<file path="src/rtl/pe_col_acc_fifo_if.sv">
// Handshake bundle between the bottom PE of a column, the column accumulator FIFO
// and the writeback stage that drains it.
interface pe_col_acc_fifo_if #(
  parameter int DW    = 16,
  parameter int DEPTH = 8
);
  localparam int CW = $clog2(DEPTH) + 1;

  logic          I_OUT_VLD;
  logic [DW-1:0] I_OUT;
  logic          I_CLR;
  logic          I_RD_RDY;
  logic          O_RD_VLD;
  logic [DW-1:0] O_RD_DATA;
  logic          O_FULL;
  logic          O_EMPTY;
  logic [CW-1:0] O_CNT;
  logic          O_OVF;
  logic          O_SAT;

  modport master (
    output I_OUT_VLD, I_OUT, I_CLR, I_RD_RDY,
    input  O_RD_VLD, O_RD_DATA, O_FULL, O_EMPTY, O_CNT, O_OVF, O_SAT
  );

  modport slave (
    input  I_OUT_VLD, I_OUT, I_CLR, I_RD_RDY,
    output O_RD_VLD, O_RD_DATA, O_FULL, O_EMPTY, O_CNT, O_OVF, O_SAT
  );
endinterface

</file>
<file path="src/rtl/pe_col_acc_fifo.sv">
// Column accumulator: sums ACC_NUM saturating Q2.13 partial sums per output word and
// queues finished words in a DEPTH-entry FIFO drained over valid/ready.
module pe_col_acc_fifo #(
  parameter int DW      = 16,
  parameter int DEPTH   = 8,
  parameter int ACC_NUM = 4
) (
  input logic              I_CLK,
  input logic              I_RST_N,
  pe_col_acc_fifo_if.slave bus
);
  localparam int AW = $clog2(DEPTH);
  localparam int CW = $clog2(DEPTH) + 1;
  localparam int KW = (ACC_NUM > 1) ? $clog2(ACC_NUM) : 1;
  localparam logic [KW-1:0] K_LAST  = KW'(ACC_NUM - 1);
  localparam logic [CW-1:0] C_FULL  = CW'(DEPTH);
  localparam logic [DW-1:0] MAX_POS = {1'b0, {(DW-1){1'b1}}};
  localparam logic [DW-1:0] MAX_NEG = {1'b1, {(DW-1){1'b0}}};

  logic [DW-1:0] r_mem [DEPTH];
  logic [DW-1:0] r_acc;
  logic [KW-1:0] r_acc_cnt;
  logic [AW-1:0] r_wr_ptr;
  logic [AW-1:0] r_rd_ptr;
  logic [CW-1:0] r_cnt;
  logic          r_full;
  logic          r_empty;
  logic          r_ovf;
  logic          r_sat;

  logic [DW:0]   w_sum;
  logic          w_sum_ovf;
  logic [DW-1:0] w_sum_sat;
  logic [DW-1:0] w_nxt;
  logic          w_first;
  logic          w_last;
  logic          w_sat_hit;
  logic          w_push;
  logic          w_pop;
  logic          w_wr_en;
  logic          w_drop;
  logic [CW-1:0] w_cnt_next;

  // One guard bit is enough: two DW-bit signed values never overflow DW+1 bits.
  assign w_sum     = {r_acc[DW-1], r_acc} + {bus.I_OUT[DW-1], bus.I_OUT};
  assign w_sum_ovf = w_sum[DW] ^ w_sum[DW-1];
  assign w_sum_sat = w_sum_ovf ? (w_sum[DW] ? MAX_NEG : MAX_POS) : w_sum[DW-1:0];

  assign w_first   = (r_acc_cnt == '0);
  assign w_last    = (r_acc_cnt == K_LAST);
  assign w_nxt     = w_first ? bus.I_OUT : w_sum_sat;
  assign w_sat_hit = bus.I_OUT_VLD & ~w_first & w_sum_ovf;

  // A full FIFO still accepts a word when the head leaves on the same edge.
  assign w_push  = bus.I_OUT_VLD & w_last;
  assign w_pop   = ~r_empty & bus.I_RD_RDY;
  assign w_wr_en = w_push & (~r_full | w_pop);
  assign w_drop  = w_push & r_full & ~w_pop;

  always_comb begin
    w_cnt_next = r_cnt;
    if (w_wr_en && !w_pop) begin
      w_cnt_next = r_cnt + 1'b1;
    end else if (!w_wr_en && w_pop) begin
      w_cnt_next = r_cnt - 1'b1;
    end
  end

  always_ff @(posedge I_CLK or negedge I_RST_N) begin
    if (!I_RST_N) begin
      r_acc     <= '0;
      r_acc_cnt <= '0;
    end else if (bus.I_CLR) begin
      r_acc     <= '0;
      r_acc_cnt <= '0;
    end else if (bus.I_OUT_VLD) begin
      if (w_last) begin
        r_acc_cnt <= '0;
      end else begin
        r_acc     <= w_nxt;
        r_acc_cnt <= r_acc_cnt + 1'b1;
      end
    end
  end

  always_ff @(posedge I_CLK or negedge I_RST_N) begin
    if (!I_RST_N) begin
      r_wr_ptr <= '0;
      r_rd_ptr <= '0;
      r_cnt    <= '0;
      r_full   <= 1'b0;
      r_empty  <= 1'b1;
      r_ovf    <= 1'b0;
      r_sat    <= 1'b0;
    end else if (bus.I_CLR) begin
      r_wr_ptr <= '0;
      r_rd_ptr <= '0;
      r_cnt    <= '0;
      r_full   <= 1'b0;
      r_empty  <= 1'b1;
      r_ovf    <= 1'b0;
      r_sat    <= 1'b0;
    end else begin
      if (w_wr_en) begin
        r_wr_ptr <= r_wr_ptr + 1'b1;
      end
      if (w_pop) begin
        r_rd_ptr <= r_rd_ptr + 1'b1;
      end
      r_cnt   <= w_cnt_next;
      r_full  <= (w_cnt_next == C_FULL);
      r_empty <= (w_cnt_next == '0);
      if (w_drop) begin
        r_ovf <= 1'b1;
      end
      if (w_sat_hit) begin
        r_sat <= 1'b1;
      end
    end
  end

  // Storage carries no reset; occupancy flags decide what is visible.
  always_ff @(posedge I_CLK) begin
    if (w_wr_en && !bus.I_CLR) begin
      r_mem[r_wr_ptr] <= w_nxt;
    end
  end

  // Head is read combinationally so a word pushed into an empty FIFO is visible
  // right after the edge that produced it.
  assign bus.O_RD_VLD  = ~r_empty;
  assign bus.O_RD_DATA = r_mem[r_rd_ptr];
  assign bus.O_FULL    = r_full;
  assign bus.O_EMPTY   = r_empty;
  assign bus.O_CNT     = r_cnt;
  assign bus.O_OVF     = r_ovf;
  assign bus.O_SAT     = r_sat;
endmodule
</file>
<file path="src/flat_wrapper.sv">
// flat-port wrapper written by rule: the top's interface ports become plain ports
module pe_col_acc_fifo_flat 
#(
  parameter int DW      = 16,
  parameter int DEPTH   = 8,
  parameter int ACC_NUM = 4
)
  (I_CLK, I_RST_N, bus_I_OUT_VLD, bus_I_OUT, bus_I_CLR, bus_I_RD_RDY, bus_O_RD_VLD, bus_O_RD_DATA, bus_O_FULL, bus_O_EMPTY, bus_O_CNT, bus_O_OVF, bus_O_SAT);
  pe_col_acc_fifo_if #(.DW(DW), .DEPTH(DEPTH)) bus_i ();
  input logic I_CLK;
  input logic I_RST_N;
  input wire logic [$bits(bus_i.I_OUT_VLD)-1:0] bus_I_OUT_VLD;
  input wire logic [$bits(bus_i.I_OUT)-1:0] bus_I_OUT;
  input wire logic [$bits(bus_i.I_CLR)-1:0] bus_I_CLR;
  input wire logic [$bits(bus_i.I_RD_RDY)-1:0] bus_I_RD_RDY;
  output wire logic [$bits(bus_i.O_RD_VLD)-1:0] bus_O_RD_VLD;
  output wire logic [$bits(bus_i.O_RD_DATA)-1:0] bus_O_RD_DATA;
  output wire logic [$bits(bus_i.O_FULL)-1:0] bus_O_FULL;
  output wire logic [$bits(bus_i.O_EMPTY)-1:0] bus_O_EMPTY;
  output wire logic [$bits(bus_i.O_CNT)-1:0] bus_O_CNT;
  output wire logic [$bits(bus_i.O_OVF)-1:0] bus_O_OVF;
  output wire logic [$bits(bus_i.O_SAT)-1:0] bus_O_SAT;
  assign bus_i.I_OUT_VLD = bus_I_OUT_VLD;
  assign bus_i.I_OUT = bus_I_OUT;
  assign bus_i.I_CLR = bus_I_CLR;
  assign bus_i.I_RD_RDY = bus_I_RD_RDY;
  assign bus_O_RD_VLD = bus_i.O_RD_VLD;
  assign bus_O_RD_DATA = bus_i.O_RD_DATA;
  assign bus_O_FULL = bus_i.O_FULL;
  assign bus_O_EMPTY = bus_i.O_EMPTY;
  assign bus_O_CNT = bus_i.O_CNT;
  assign bus_O_OVF = bus_i.O_OVF;
  assign bus_O_SAT = bus_i.O_SAT;
  pe_col_acc_fifo #(.DW(DW), .DEPTH(DEPTH), .ACC_NUM(ACC_NUM)) u_core (.I_CLK(I_CLK), .I_RST_N(I_RST_N), .bus(bus_i));
endmodule
</file>
<file path="config.mk">
export PLATFORM = ihp-sg13g2
export DESIGN_NAME = pe_col_acc_fifo_flat
export DESIGN_NICKNAME = d
export VERILOG_FILES = /design/src/rtl/pe_col_acc_fifo_if.sv /design/src/rtl/pe_col_acc_fifo.sv /design/src/flat_wrapper.sv
export SDC_FILE = /design/constraint.sdc
export NUM_CORES = 1
export LEC_CHECK = 0
export BUFFER_PORTS_ARGS = -buffer_cell sg13g2_buf_1
export CORE_MARGIN = 20
export CORE_UTILIZATION = 30
export DETAILED_ROUTE_END_ITERATION = 8
export SKIP_CTS_REPAIR_TIMING = 1
export SLEW_MARGIN = 15
export SYNTH_ARGS = -nofsm -noshare
export SYNTH_HDL_FRONTEND = slang
export SYNTH_SLANG_ARGS = --single-unit
export TNS_END_PERCENT = 5
</file>
<file path="constraint.sdc">
create_clock -name I_CLK -period 2.4 [get_ports I_CLK]
set_input_delay 0.36 -clock I_CLK [delete_from_list [all_inputs] [get_ports I_CLK]]
set_output_delay 0.36 -clock I_CLK [all_outputs]
set_load 0.05 [all_outputs]
</file>
<file path="ihp-sg13g2_excerpts/config.mk">
# Some lines of ihp-sg13g2/config.mk
# The design's config.mk overrides what is set with ?=.
export DONT_USE_CELLS += \
sg13g2_lgcp_1 \
sg13g2_sighold \
sg13g2_slgcp_1 \
sg13g2_dfrbp_2
export IO_PLACER_V ?= Metal2
export IO_PLACER_H ?= Metal3
export MIN_ROUTING_LAYER    ?= Metal2
export MAX_ROUTING_LAYER    ?= Metal5
</file>
<file path="ihp-sg13g2_excerpts/tech.lef">
# Some lines of ihp-sg13g2/lef/sg13g2_tech.lef
LAYER Metal1
  TYPE ROUTING ;
  DIRECTION HORIZONTAL ;
  PITCH 0.42 ;
  WIDTH 0.16 ;
END Metal1
LAYER Metal2
  TYPE ROUTING ;
  DIRECTION VERTICAL ;
  PITCH 0.48 ;
  WIDTH 0.20 ;
END Metal2
LAYER Metal3
  TYPE ROUTING ;
  DIRECTION HORIZONTAL ;
  PITCH 0.42 ;
  WIDTH 0.20 ;
END Metal3
LAYER Metal4
  TYPE ROUTING ;
  DIRECTION VERTICAL ;
  PITCH 0.48 ;
  WIDTH 0.20 ;
END Metal4
LAYER Metal5
  TYPE ROUTING ;
  DIRECTION HORIZONTAL ;
  PITCH 0.42 ;
  WIDTH 0.20 ;
END Metal5
# Some lines of ihp-sg13g2/lef/sg13g2_stdcell.lef
SITE CoreSite
  CLASS CORE ;
  SIZE 0.48 BY 3.78 ;
END CoreSite
</file>
<file path="ihp-sg13g2_excerpts/setRC.tcl">
# Some lines of ihp-sg13g2/setRC.tcl
# Resistance in kohm and capacitance in pF, per um of wire. Final timing uses extracted values instead.
set_layer_rc -layer Metal2 -resistance 2.53519E-03 -capacitance 1.69121E-04
set_layer_rc -layer Metal3 -resistance 1.54329E-03 -capacitance 1.82832E-04
set_layer_rc -layer Metal4 -resistance 6.31424E-04 -capacitance 1.66454E-04
set_layer_rc -layer Metal5 -resistance 6.84051E-04 -capacitance 8.57431E-05
set_wire_rc -signal -resistance 2.07259E-03 -capacitance 1.73072E-04
set_wire_rc -clock -resistance 2.48603E-03 -capacitance 1.44812E-04
</file>
<file path="ihp-sg13g2_excerpts/cells.lib">
/* Parts of the Liberty data used for synthesis and timing (excerpt, values as in the source). It
   holds, for a selection of cell families, the type with the most instances after synthesis. It
   also covers part of the worst setup path after synthesis. Delay tables are given for some arcs of
   that path. Where several tables fit an arc's edges, the slowest sets its delay; tables that set
   no delay on this path are left out. Other cells, attributes and tables are omitted. */
/* ihp-sg13g2/lib/sg13g2_stdcell_typ_1p20V_25C.lib */
library (sg13g2_stdcell_typ_1p20V_25C) {
  delay_model : table_lookup;
  capacitive_load_unit (1,pf);
  leakage_power_unit : "1pW";
  time_unit : "1ns";
  voltage_unit : "1V";
  input_threshold_pct_fall : 50;
  input_threshold_pct_rise : 50;
  nom_temperature : 25;
  nom_voltage : 1.2;
  output_threshold_pct_fall : 50;
  output_threshold_pct_rise : 50;
  slew_lower_threshold_pct_fall : 20;
  slew_lower_threshold_pct_rise : 20;
  slew_upper_threshold_pct_fall : 80;
  slew_upper_threshold_pct_rise : 80;
  operating_conditions (sg13g2_stdcell_typ_1p20V_25C) {
    process : 1;
    temperature : 25;
    voltage : 1.2;
  }
  lu_table_template (TIMING_DELAY_7x7ds1) {
    variable_1 : input_net_transition;
    variable_2 : total_output_net_capacitance;
  }
  cell (sg13g2_a221oi_1) {
    area : 14.5152;
    pin (Y) {
      direction : "output";
      function : "!((A1*A2)+(B1*B2)+C1)";
      max_capacitance : 0.3;
      timing () {
        related_pin : "B2";
        timing_sense : negative_unate;
        timing_type : combinational;
        when : "(A1 * !A2 * B1 * !C1)";
        cell_fall (TIMING_DELAY_7x7ds1) {
          index_1 ("0.0186, 0.0966, 0.174, 0.3294, 0.6408, 1.263, 2.5074");
          index_2 ("0.001, 0.0234, 0.039, 0.0648, 0.108, 0.18, 0.3");
          values ( \
            "0.0498867, 0.144557, 0.208951, 0.315094, 0.492748, 0.787983, 1.27972", \
            "0.0800068, 0.18212, 0.247017, 0.353326, 0.530963, 0.826473, 1.31815", \
            "0.100425, 0.214726, 0.282057, 0.389489, 0.567224, 0.862767, 1.35506", \
            "0.129374, 0.268733, 0.343758, 0.457696, 0.638548, 0.934714, 1.42675", \
            "0.1694, 0.353987, 0.444873, 0.575019, 0.771857, 1.07811, 1.5724", \
            "0.220905, 0.479876, 0.597688, 0.762222, 0.994104, 1.3355, 1.85523", \
            "0.286116, 0.650508, 0.818112, 1.03769, 1.33628, 1.75066, 2.34459" \
          );
        }
      }
    }
    pin (A1) {
      direction : "input";
      capacitance : 0.00296655;
    }
    pin (A2) {
      direction : "input";
      capacitance : 0.00300247;
    }
    pin (B1) {
      direction : "input";
      capacitance : 0.00292453;
    }
    pin (B2) {
      direction : "input";
      capacitance : 0.00302059;
    }
    pin (C1) {
      direction : "input";
      capacitance : 0.0028559;
    }
  }
  cell (sg13g2_buf_4) {
    area : 14.5152;
    pin (X) {
      direction : "output";
      function : "A";
      max_capacitance : 1.2;
      timing () {
        related_pin : "A";
        timing_sense : positive_unate;
        timing_type : combinational;
        cell_fall (TIMING_DELAY_7x7ds1) {
          index_1 ("0.0186, 0.0966, 0.174, 0.3294, 0.6408, 1.263, 2.5074");
          index_2 ("0.001, 0.0936, 0.156, 0.2592, 0.432, 0.72, 1.2");
          values ( \
            "0.0624446, 0.126646, 0.162059, 0.219971, 0.3164, 0.47678, 0.744084", \
            "0.0998451, 0.165055, 0.200625, 0.258456, 0.354944, 0.515315, 0.782426", \
            "0.124525, 0.191821, 0.227359, 0.285247, 0.381483, 0.541902, 0.809068", \
            "0.159644, 0.231784, 0.267445, 0.325087, 0.421314, 0.581694, 0.848629", \
            "0.206049, 0.287523, 0.324136, 0.381138, 0.476863, 0.636349, 0.903047", \
            "0.260422, 0.356317, 0.393672, 0.451581, 0.546171, 0.704788, 0.970741", \
            "0.316414, 0.433542, 0.476436, 0.536923, 0.632485, 0.792146, 1.05667" \
          );
        }
      }
    }
    pin (A) {
      direction : "input";
      capacitance : 0.00370215;
    }
  }
  cell (sg13g2_dfrbpq_1) {
    area : 48.9888;
    cell_leakage_power : 510.516;
    pin (Q) {
      direction : "output";
      function : "IQ";
      max_capacitance : 0.3;
    }
    pin (CLK) {
      direction : "input";
      capacitance : 0.00276968;
    }
    pin (D) {
      direction : "input";
      capacitance : 0.00141962;
    }
    pin (RESET_B) {
      direction : "input";
      capacitance : 0.00508666;
    }
    ff (IQ,IQN) {
      clear : "RESET_B'";
      clocked_on : "CLK";
      next_state : "D";
    }
  }
  cell (sg13g2_inv_1) {
    area : 5.4432;
    cell_leakage_power : 63.0032;
    pin (Y) {
      direction : "output";
      function : "!(A)";
      max_capacitance : 0.3;
    }
    pin (A) {
      direction : "input";
      capacitance : 0.00286745;
    }
  }
  cell (sg13g2_nand2_1) {
    area : 7.2576;
    cell_leakage_power : 81.2456;
    pin (Y) {
      direction : "output";
      function : "!(A*B)";
      max_capacitance : 0.3;
    }
    pin (A) {
      direction : "input";
      capacitance : 0.00288593;
    }
    pin (B) {
      direction : "input";
      capacitance : 0.00297812;
    }
  }
  cell (sg13g2_nor2_1) {
    area : 7.2576;
    cell_leakage_power : 82.9235;
    pin (Y) {
      direction : "output";
      function : "!(A+B)";
      max_capacitance : 0.3;
    }
    pin (A) {
      direction : "input";
      capacitance : 0.00304068;
    }
    pin (B) {
      direction : "input";
      capacitance : 0.00291906;
    }
  }
  cell (sg13g2_nor4_2) {
    area : 21.7728;
    pin (Y) {
      direction : "output";
      function : "!(A+B+C+D)";
      max_capacitance : 0.6;
      timing () {
        related_pin : "A";
        timing_sense : negative_unate;
        timing_type : combinational;
        cell_rise (TIMING_DELAY_7x7ds1) {
          index_1 ("0.0186, 0.0966, 0.174, 0.3294, 0.6408, 1.263, 2.5074");
          index_2 ("0.001, 0.0468, 0.078, 0.1296, 0.216, 0.36, 0.6");
          values ( \
            "0.111204, 0.386114, 0.570494, 0.875226, 1.38517, 2.23498, 3.65122", \
            "0.13666, 0.41212, 0.597162, 0.9026, 1.41326, 2.26325, 3.67965", \
            "0.153314, 0.431654, 0.616906, 0.92241, 1.43355, 2.28362, 3.69974", \
            "0.175937, 0.465974, 0.651832, 0.95763, 1.47227, 2.31937, 3.73643", \
            "0.202236, 0.523651, 0.715443, 1.02435, 1.53574, 2.3867, 3.80406", \
            "0.226634, 0.61119, 0.819002, 1.14323, 1.66535, 2.51877, 3.93516", \
            "0.251214, 0.738489, 0.981652, 1.3404, 1.89618, 2.77534, 4.20275" \
          );
        }
      }
    }
    pin (A) {
      direction : "input";
      capacitance : 0.00575888;
    }
    pin (B) {
      direction : "input";
      capacitance : 0.00571716;
    }
    pin (C) {
      direction : "input";
      capacitance : 0.00567206;
    }
    pin (D) {
      direction : "input";
      capacitance : 0.00553397;
    }
  }
  cell (sg13g2_o21ai_1) {
    area : 9.072;
    cell_leakage_power : 126.64;
    pin (Y) {
      direction : "output";
      function : "!((A1+A2)*B1)";
      max_capacitance : 0.3;
    }
    pin (A1) {
      direction : "input";
      capacitance : 0.00337155;
    }
    pin (A2) {
      direction : "input";
      capacitance : 0.0033406;
    }
    pin (B1) {
      direction : "input";
      capacitance : 0.00320963;
    }
  }
}
</file>
# Yosys cells after proc, flatten, opt, wreduce, memory -nomap -nowiden
# Memory sizes are Yosys's and may differ from the RTL's.
# Index checks and enable logic that the tools add are counted.
op_classes:
  addsub: 6
  n_eq_ne: 3
  mux: 24
  n_bitwise: 13
  reduce_logical: 14
op_table:
  columns: ["operator", "n"]
  rows:
  - ["16-bit two-way mux", 6]
  - ["16-bit by 16-bit adder with 17-bit output", 1]
  - ["3-bit two-way mux", 4]
  - ["4-bit two-way mux", 3]
  - ["2-bit nonzero test", 5]
  - ["1-bit two-way mux", 8]
  - ["1-bit bitwise AND", 7]
  - ["3-bit by 1-bit adder with 3-bit output, second input constant", 2]
  - ["2-bit two-way mux", 3]
  - ["4-bit by 1-bit adder with 4-bit output, second input constant", 1]
  - ["4-bit == test, second input constant", 1]
  - ["4-bit logical NOT", 1]
  - ["1-bit inverter", 4]
  - ["4-bit by 1-bit subtractor with 4-bit output, second input constant", 1]
  - ["1-bit logical AND", 3]
  - ["1-bit logical NOT", 3]
  - ["2-bit by 1-bit adder with 2-bit output, second input constant", 1]
  - ["2-bit == test, second input constant", 1]
  - ["2-bit logical NOT", 1]
  - ["2-bit != test, second input constant", 1]
  - ["2-bit AND reduction", 1]
  - ["1-bit OR", 1]
  - ["1-bit bitwise XOR", 1]
word_totals:
  register_bits: 32
  mem_bits_rw: 128
  output_inout_bits: 25
  memories: 1
mem_list:
  columns: ["memory", "depth", "width", "read_ports", "rd_clocked_by_memory_dff", "write_ports", "line_no", "text"]
  rows:
  - ["u_core.r_mem", 8, 16, 1, 0, 1, "pe_col_acc_fifo.sv:20", "logic [DW-1:0] r_mem [DEPTH];"]

# Longest topological paths before layout
depth:
  word_depth: 10
  mapped_depth: 13
  depth_no_buf: 9

# Worst setup path before layout
# OpenSTA, ideal clock, no wires.
synth_path:
  path_kind: "input -> register"
  from: "input bus_I_OUT[1]"
  to: "memory u_core.r_mem[5][10]"
  setup_time_ns: 0.130
  arrival_ns: 1.767
  required_ns: 2.270
  setup_slack_ns: 0.503
  path_stages: 12
  path_buffers: 3
  path_cell_list: "a22oi_1 nor4_2 a221oi_1 a221oi_1 buf_4 a22oi_1 o21ai_1 and2_1 buf_8 a221oi_1 buf_4 o21ai_1"
synth_between:
  elab_chain_len: 4
  word_cells_on_any_way: 5
synth_rtl:
  columns: ["element", "line_no", "text"]
  rows:
  - ["start, declared", "flat_wrapper.sv:13", "input wire logic [$bits(bus_i.I_OUT)-1:0] bus_I_OUT;"]
  - ["16-bit by 16-bit adder with 17-bit output (*)", "pe_col_acc_fifo.sv:45", "assign w_sum = {r_acc[DW-1], r_acc} + {bus.I_OUT[DW-1], bus.I_OUT};"]
  - ["16-bit two-way mux or 1-bit bitwise XOR (tied branches)", "pe_col_acc_fifo.sv:47, pe_col_acc_fifo.sv:46", null]
  - ["16-bit two-way mux (*)", "pe_col_acc_fifo.sv:47", "assign w_sum_sat = w_sum_ovf ? (w_sum[DW] ? MAX_NEG : MAX_POS) : w_sum[DW-1:0];"]
  - ["16-bit two-way mux (*)", "pe_col_acc_fifo.sv:51", "assign w_nxt = w_first ? bus.I_OUT : w_sum_sat;"]
  - ["end, declared", "pe_col_acc_fifo.sv:20", null]
# Every way passes the cells marked *; elsewhere a longest branch is shown, timed or not.

# Worst setup path in the final report
layout_path:
  from: "register u_core.r_acc[0]"
  to: "memory u_core.r_mem[2][1]"
layout_between:
  elab_chain_len: 4
  word_cells_on_any_way: 5
layout_rtl:
  columns: ["element", "line_no", "text"]
  rows:
  - ["start, declared", "pe_col_acc_fifo.sv:21", "logic [DW-1:0] r_acc;"]
  - ["start signal, assigned", "pe_col_acc_fifo.sv:80", "r_acc <= w_nxt;"]
  - ["16-bit by 16-bit adder with 17-bit output (*)", "pe_col_acc_fifo.sv:45", null]
  - ["16-bit two-way mux or 1-bit bitwise XOR (tied branches)", "pe_col_acc_fifo.sv:47, pe_col_acc_fifo.sv:46", null]
  - ["16-bit two-way mux (*)", "pe_col_acc_fifo.sv:47", null]
  - ["16-bit two-way mux (*)", "pe_col_acc_fifo.sv:51", null]
# Marks and branches as above.

# Cells and area after synthesis, for the excerpt's cell types
synth_cells_by_type:
  columns: ["cell", "n", "total_area_um2"]
  rows:
  - ["dfrbpq_1", 160, 7838.2]
  - ["nor2_1", 105, 762.0]
  - ["nand2_1", 80, 580.6]
  - ["inv_1", 74, 402.8]
  - ["o21ai_1", 72, 653.2]
  - ["a221oi_1", 20, 290.3]
  - ["buf_4", 16, 232.2]
  - ["nor4_2", 1, 21.8]
  - ["other types (24)", 368, 4794.8]
  - ["total", 896, 15575.9]

# Worst setup path after synthesis, arc by arc
# OpenSTA, ideal clock, no wires.
synth_launch:
  path_kind: "input -> register"
  port_arrival_ns: 0.3600
synth_path_arcs:
  columns: ["cell", "arc", "edge_in_out", "input_transition_ns", "fanout", "load_pF", "arc_delay_ns"]
  rows:
  - ["a22oi_1", "A1 to Y", "rise to fall", 0.0000, 2, 0.0089, 0.0696]
  - ["nor4_2", "A to Y", "fall to rise", 0.0827, 3, 0.0088, 0.1791]
  - ["a221oi_1", "C1 to Y", "rise to fall", 0.1372, 3, 0.0088, 0.0866]
  - ["a221oi_1", "B1 to Y", "fall to rise", 0.0968, 1, 0.0039, 0.1482]
  - ["buf_4", "A to X", "rise to rise", 0.1185, 8, 0.0264, 0.1422]
  - ["a22oi_1", "A2 to Y", "rise to fall", 0.0470, 4, 0.0121, 0.1076]
  - ["o21ai_1", "A1 to Y", "fall to rise", 0.0997, 5, 0.0142, 0.1913]
  - ["and2_1", "B to X", "rise to rise", 0.1787, 1, 0.0087, 0.1482]
  - ["buf_8", "A to X", "rise to rise", 0.0517, 10, 0.0334, 0.0846]
  - ["a221oi_1", "B2 to Y", "rise to fall", 0.0314, 1, 0.0036, 0.0657]
  - ["buf_4", "A to X", "fall to fall", 0.0712, 9, 0.0282, 0.1067]
  - ["o21ai_1", "A1 to Y", "fall to rise", 0.0377, 1, 0.0014, 0.0767]
synth_path_end:
  arrival_ns: 1.7666
  required_ns: 2.2698
  setup_slack_ns: 0.5031

==> impl_table.tex <==
\begin{tabular}{lr}
\hline
Metric & Value \\
\hline
\multicolumn{2}{l}{\textbf{Logic synthesis}} \\
Average footprint of a synthesized cell & roughly 17 µm² \\
Top area cells in the synthesized netlist & sg13g2\_dfrbpq\_1, sg13g2\_mux4\_1, sg13g2\_nor2\_1, sg13g2\_a22oi\_1, sg13g2\_o21ai\_1 \\
Portion of the post-synthesis area used by sequential elements & 0.503 \\
Count of yosys warnings during synthesis & 1 \\
Post-synthesis instance total & 896 \\
Biggest area consumer among synthesized cells & sg13g2\_dfrbpq\_1 \\
Flip-flop and latch count after synthesis & 160 \\
Synthesized cell area & between 15000 and 20000 µm² \\
Yosys cell types & 32 \\
Area share of the largest cell type after synthesis & 0.503 \\
\multicolumn{2}{l}{\textbf{Critical path}} \\
WS Path Type & reg2reg \\
Cell-by-cell listing of the critical path & a22oi\_1 > nor4\_2 > a221oi\_1 > a221oi\_1 > a22oi\_1 > buf\_1 > o21ai\_1 > buf\_1 > a22oi\_1 > a22oi\_1 \\
Sort of element at the end of the critical path & flop \\
Buffers \& Inverters on Critical Path & 2 \\
Crit path largest cell delay & approximately 270 ps \\
Critical path's most frequent cell & sg13g2\_a22oi\_1 \\
Standard cell with the maximum stage delay on the critical path & sg13g2\_a22oi\_1 \\
Critical Path RT & around 2600 ps \\
Startpoint kind of the worst setup timing path & flop \\
Largest delay share family, worst path & compound AO/OA/AOI/OAI gates \\
Data arrival at the endpoint of the critical path & 2360 ps \\
Biggest fanout along the worst timing path & 8 \\
\multicolumn{2}{l}{\textbf{Timing}} \\
Slew margin rel. & 0.750 \\
Post-route clock skew & approximately 8.8 ps \\
Final count of pins violating max slew & 0 \\
Final setup slack of the worst path & around 260 ps \\
Worst Max-Slew Pin Slew & between 600 and 700 ps \\
Final number of setup-violating endpoints & 0 \\
Post-layout min period & around 2100 ps \\
Fmax & roughly 470 MHz \\
Setup TNS & 0 ps \\
Number of hold violations in the final report & 0 \\
RSZ-0062 raised after global routing & no \\
Final cycle utilization of the critical path & 0.891 \\
Max-fanout violation count & 1 \\
\multicolumn{2}{l}{\textbf{Layout}} \\
Ratio of cells with drive above 1 in the final layout & 0.0589 \\
Highest-count cells in the layout ignoring fill and taps & sg13g2\_dfrbpq\_1, sg13g2\_tiehi, sg13g2\_buf\_1 \\
ANT cells & 0 \\
Most common library cell in the layout ignoring fill and taps & sg13g2\_dfrbpq\_1 \\
Number of nets in the layout & roughly 1100 \\
Area growth from synthesis to layout & 15.4\% \\
Number of inserted filler cells in the final layout & roughly 3200 \\
\multicolumn{2}{l}{\textbf{Clock tree}} \\
Clock root buffer master & sg13g2\_buf\_8 \\
Clock tree from TritonCTS & done \\
Clk slew on worst S/H paths & around 30 ps \\
Source-to-sink clock delay at the later pin of the worst-skew pair & between 300 and 400 ps \\
TritonCTS sink count & 160 \\
TritonCTS buffer count & just under 50 \\
Total number of H-tree levels & 5 \\
Longest Clk Path Bufs & 3 \\
\multicolumn{2}{l}{\textbf{Die}} \\
Number of tapcells & 0 \\
Area of the die & just over 70000 µm² \\
Initial core utilization & 0.307 \\
Chip height & 268 µm \\
Die width & 268 µm \\
Placement row count & about 60 \\
Area of the core & slightly above 50000 µm² \\
Number of top-level design ports & 46 \\
\multicolumn{2}{l}{\textbf{Pwr}} \\
Fraction of power consumed by combinational cells & 0.132 \\
Share of total power in the clock network & 0.375 \\
Switching share of total power & 0.207 \\
Internal power & $\sim$6.0 mW \\
P\_sw & around 1.6 mW \\
Register share of total power & 0.493 \\
Leakage power summed over all cells & 2140 nW \\
Power density over cell area & 423 nW/µm² \\
Worst IR Drop VDD & 17100 µV \\
\multicolumn{2}{l}{\textbf{Detailed routing}} \\
Vias per Instance & around 6.1 \\
Routed WL & 30.0 mm \\
DRC marker count from the first detailed-route iteration & a little over 300 \\
Via count & $\sim$6700 \\
Number of nets with antenna violations after detailed routing & 0 \\
Post-detailed-route wirelength per cell & $\sim$27 µm \\
Residual DRC & 0 \\
DR pass1 iterations & 4 \\
\multicolumn{2}{l}{\textbf{Placed design}} \\
Setup slack at placement & approximately 53 ps \\
Final RePlAce weighted congestion & between 0.4 and 0.5 \\
Final HPWL from detailed placement & between 20 and 25 mm \\
Count of buffers inserted at the top-level ports & 45 \\
\multicolumn{2}{l}{\textbf{Flow run}} \\
MaxCap Viol Count & 0 \\
\multicolumn{2}{l}{\textbf{Hold path}} \\
Worst min-delay path class & in2reg \\
\multicolumn{2}{l}{\textbf{Global routing}} \\
Via count of the first global-routing pass & 7060 \\
GRT Total Usage & 0.0556 \\
Initial antenna violation count & 0 \\
Largest net degree at the start of global routing & 17 \\
Global-route congestion overflow total & 0 \\
Global-route wire length before repair & $\sim$47 mm \\
\multicolumn{2}{l}{\textbf{Outcome}} \\
Violated checks & fanout limit \\
Result of the run & complete, but fails checks \\
\hline
\end{tabular}
synth_stat cells:
cell / count
sg13g2_dfrbpq_1: 160
sg13g2_nor2_1: 105
sg13g2_nand2_1: 80
sg13g2_inv_1: 74
sg13g2_o21ai_1: 72
sg13g2_a22oi_1: 66
sg13g2_a21oi_1: 62
sg13g2_buf_1: 50
sg13g2_mux4_1: 32
sg13g2_and2_1: 21
sg13g2_a221oi_1: 20
sg13g2_buf_4: 16
sg13g2_mux2_1: 16
sg13g2_nand3_1: 16
sg13g2_nor3_1: 15
sg13g2_xnor2_1: 13
sg13g2_xor2_1: 11
sg13g2_and3_1: 9
sg13g2_nor2b_1: 9
sg13g2_buf_2: 8
sg13g2_buf_8: 8
sg13g2_or2_1: 7
sg13g2_nand2b_1: 5
sg13g2_a21o_1: 4
sg13g2_dlygate4sd2_1: 4
sg13g2_nand3b_1: 4
sg13g2_a21oi_2: 3
sg13g2_or2_2: 2
sg13g2_nand2_2: 1
sg13g2_nor4_2: 1
sg13g2_or4_1: 1
sg13g2_tiehi: 1
layer usage:
layer / wire length, µm / share of wire / up-vias / global-route usage
Metal5: 0 / 0 / - / 0
Metal3: 13400 / 0.45 / 100 / 0.0902
Metal4: 672 / 0.022 / 0 / 0.000597
Metal2: 15900 / 0.53 / 3058 / 0.137
Metal1: - / - / 3533 / -
power groups by stage:
stage | registers, mW | logic (mW) | clock network [mW]
global route | 3.76 | 1.10 | 3.00
detailed placement | 3.78 | 1.01 | 0
CTS | 3.75 | 1.02 | 2.88
floorplan | 3.78 | 0.786 | 0
finish | 3.75 | 1.01 | 2.85
global placement | 3.77 | 1.01 | 0
kinds of logic after synthesis:
family | after synthesis | share of synthesized area
and+or+nand+nor | 276 | 0.144
other | 1 | 0.000466
xor gates and xnor gates | 24 | 0.0224
AOI/OAI and AO/OA | 227 | 0.149
muxes | 48 | 0.0969
DFF | 160 | 0.503
buffers and inverters | 160 | 0.0846
worst paths after layout:
check	end	depth (start not counted)	slack (ps)	start
max in group asynchronous	u_core.bus.O_FULL	3	1590	I_RST_N
worst max-delay path	u_core.r_mem[2][1]	10	260	u_core.r_acc[0]
min in group asynchronous	u_core.r_acc[10]	1	340	I_RST_N
worst max register to register	u_core.r_mem[2][1]	10	260	u_core.r_acc[0]
worst min-delay path	u_core.bus.O_EMPTY	2	230	bus_I_CLR
worst min register to register	u_core.r_mem[7][5]	2	280	u_core.r_mem[7][5]
layout make-up:
type / count / area, µm² / share of cell area
multi-input cells: 575 / 6420 / 0.357
tie cells: 128 / 929 / 0.0517
inverters: 74 / 403 / 0.0224
clock buffers: 49 / 1500 / 0.0837
repair buffers: 118 / 887 / 0.0494
flip-flops and latches: 160 / 7840 / 0.436
flip-flops by register name (all words and copies together) (netlist names):
signal and count:
u_core.r_acc 16, u_core.bus.O_SAT 1, u_core.bus.O_OVF 1, u_core.r_rd_ptr 3
u_core.r_mem 128, u_core.r_wr_ptr 3, u_core.bus.O_FULL 1, u_core.bus.O_CNT 4
u_core.bus.O_EMPTY 1, u_core.r_acc_cnt 2
metrics by stage:
stage                     instance area [µm²]  hold slack [ps]  cells   util  power, mW
after floorplan                         16500              262   1023      -       4.57
after global placement                  16500              272   1055  0.325       4.78
after detailed placement                16500              277   1055  0.325       4.79
after CTS                               18000              208   1104  0.354       7.65
after global routing                    18000              215   1104  0.354       7.86
final                                   18000              230   1104  0.354       7.60
(Power assumes the default switching activity.)
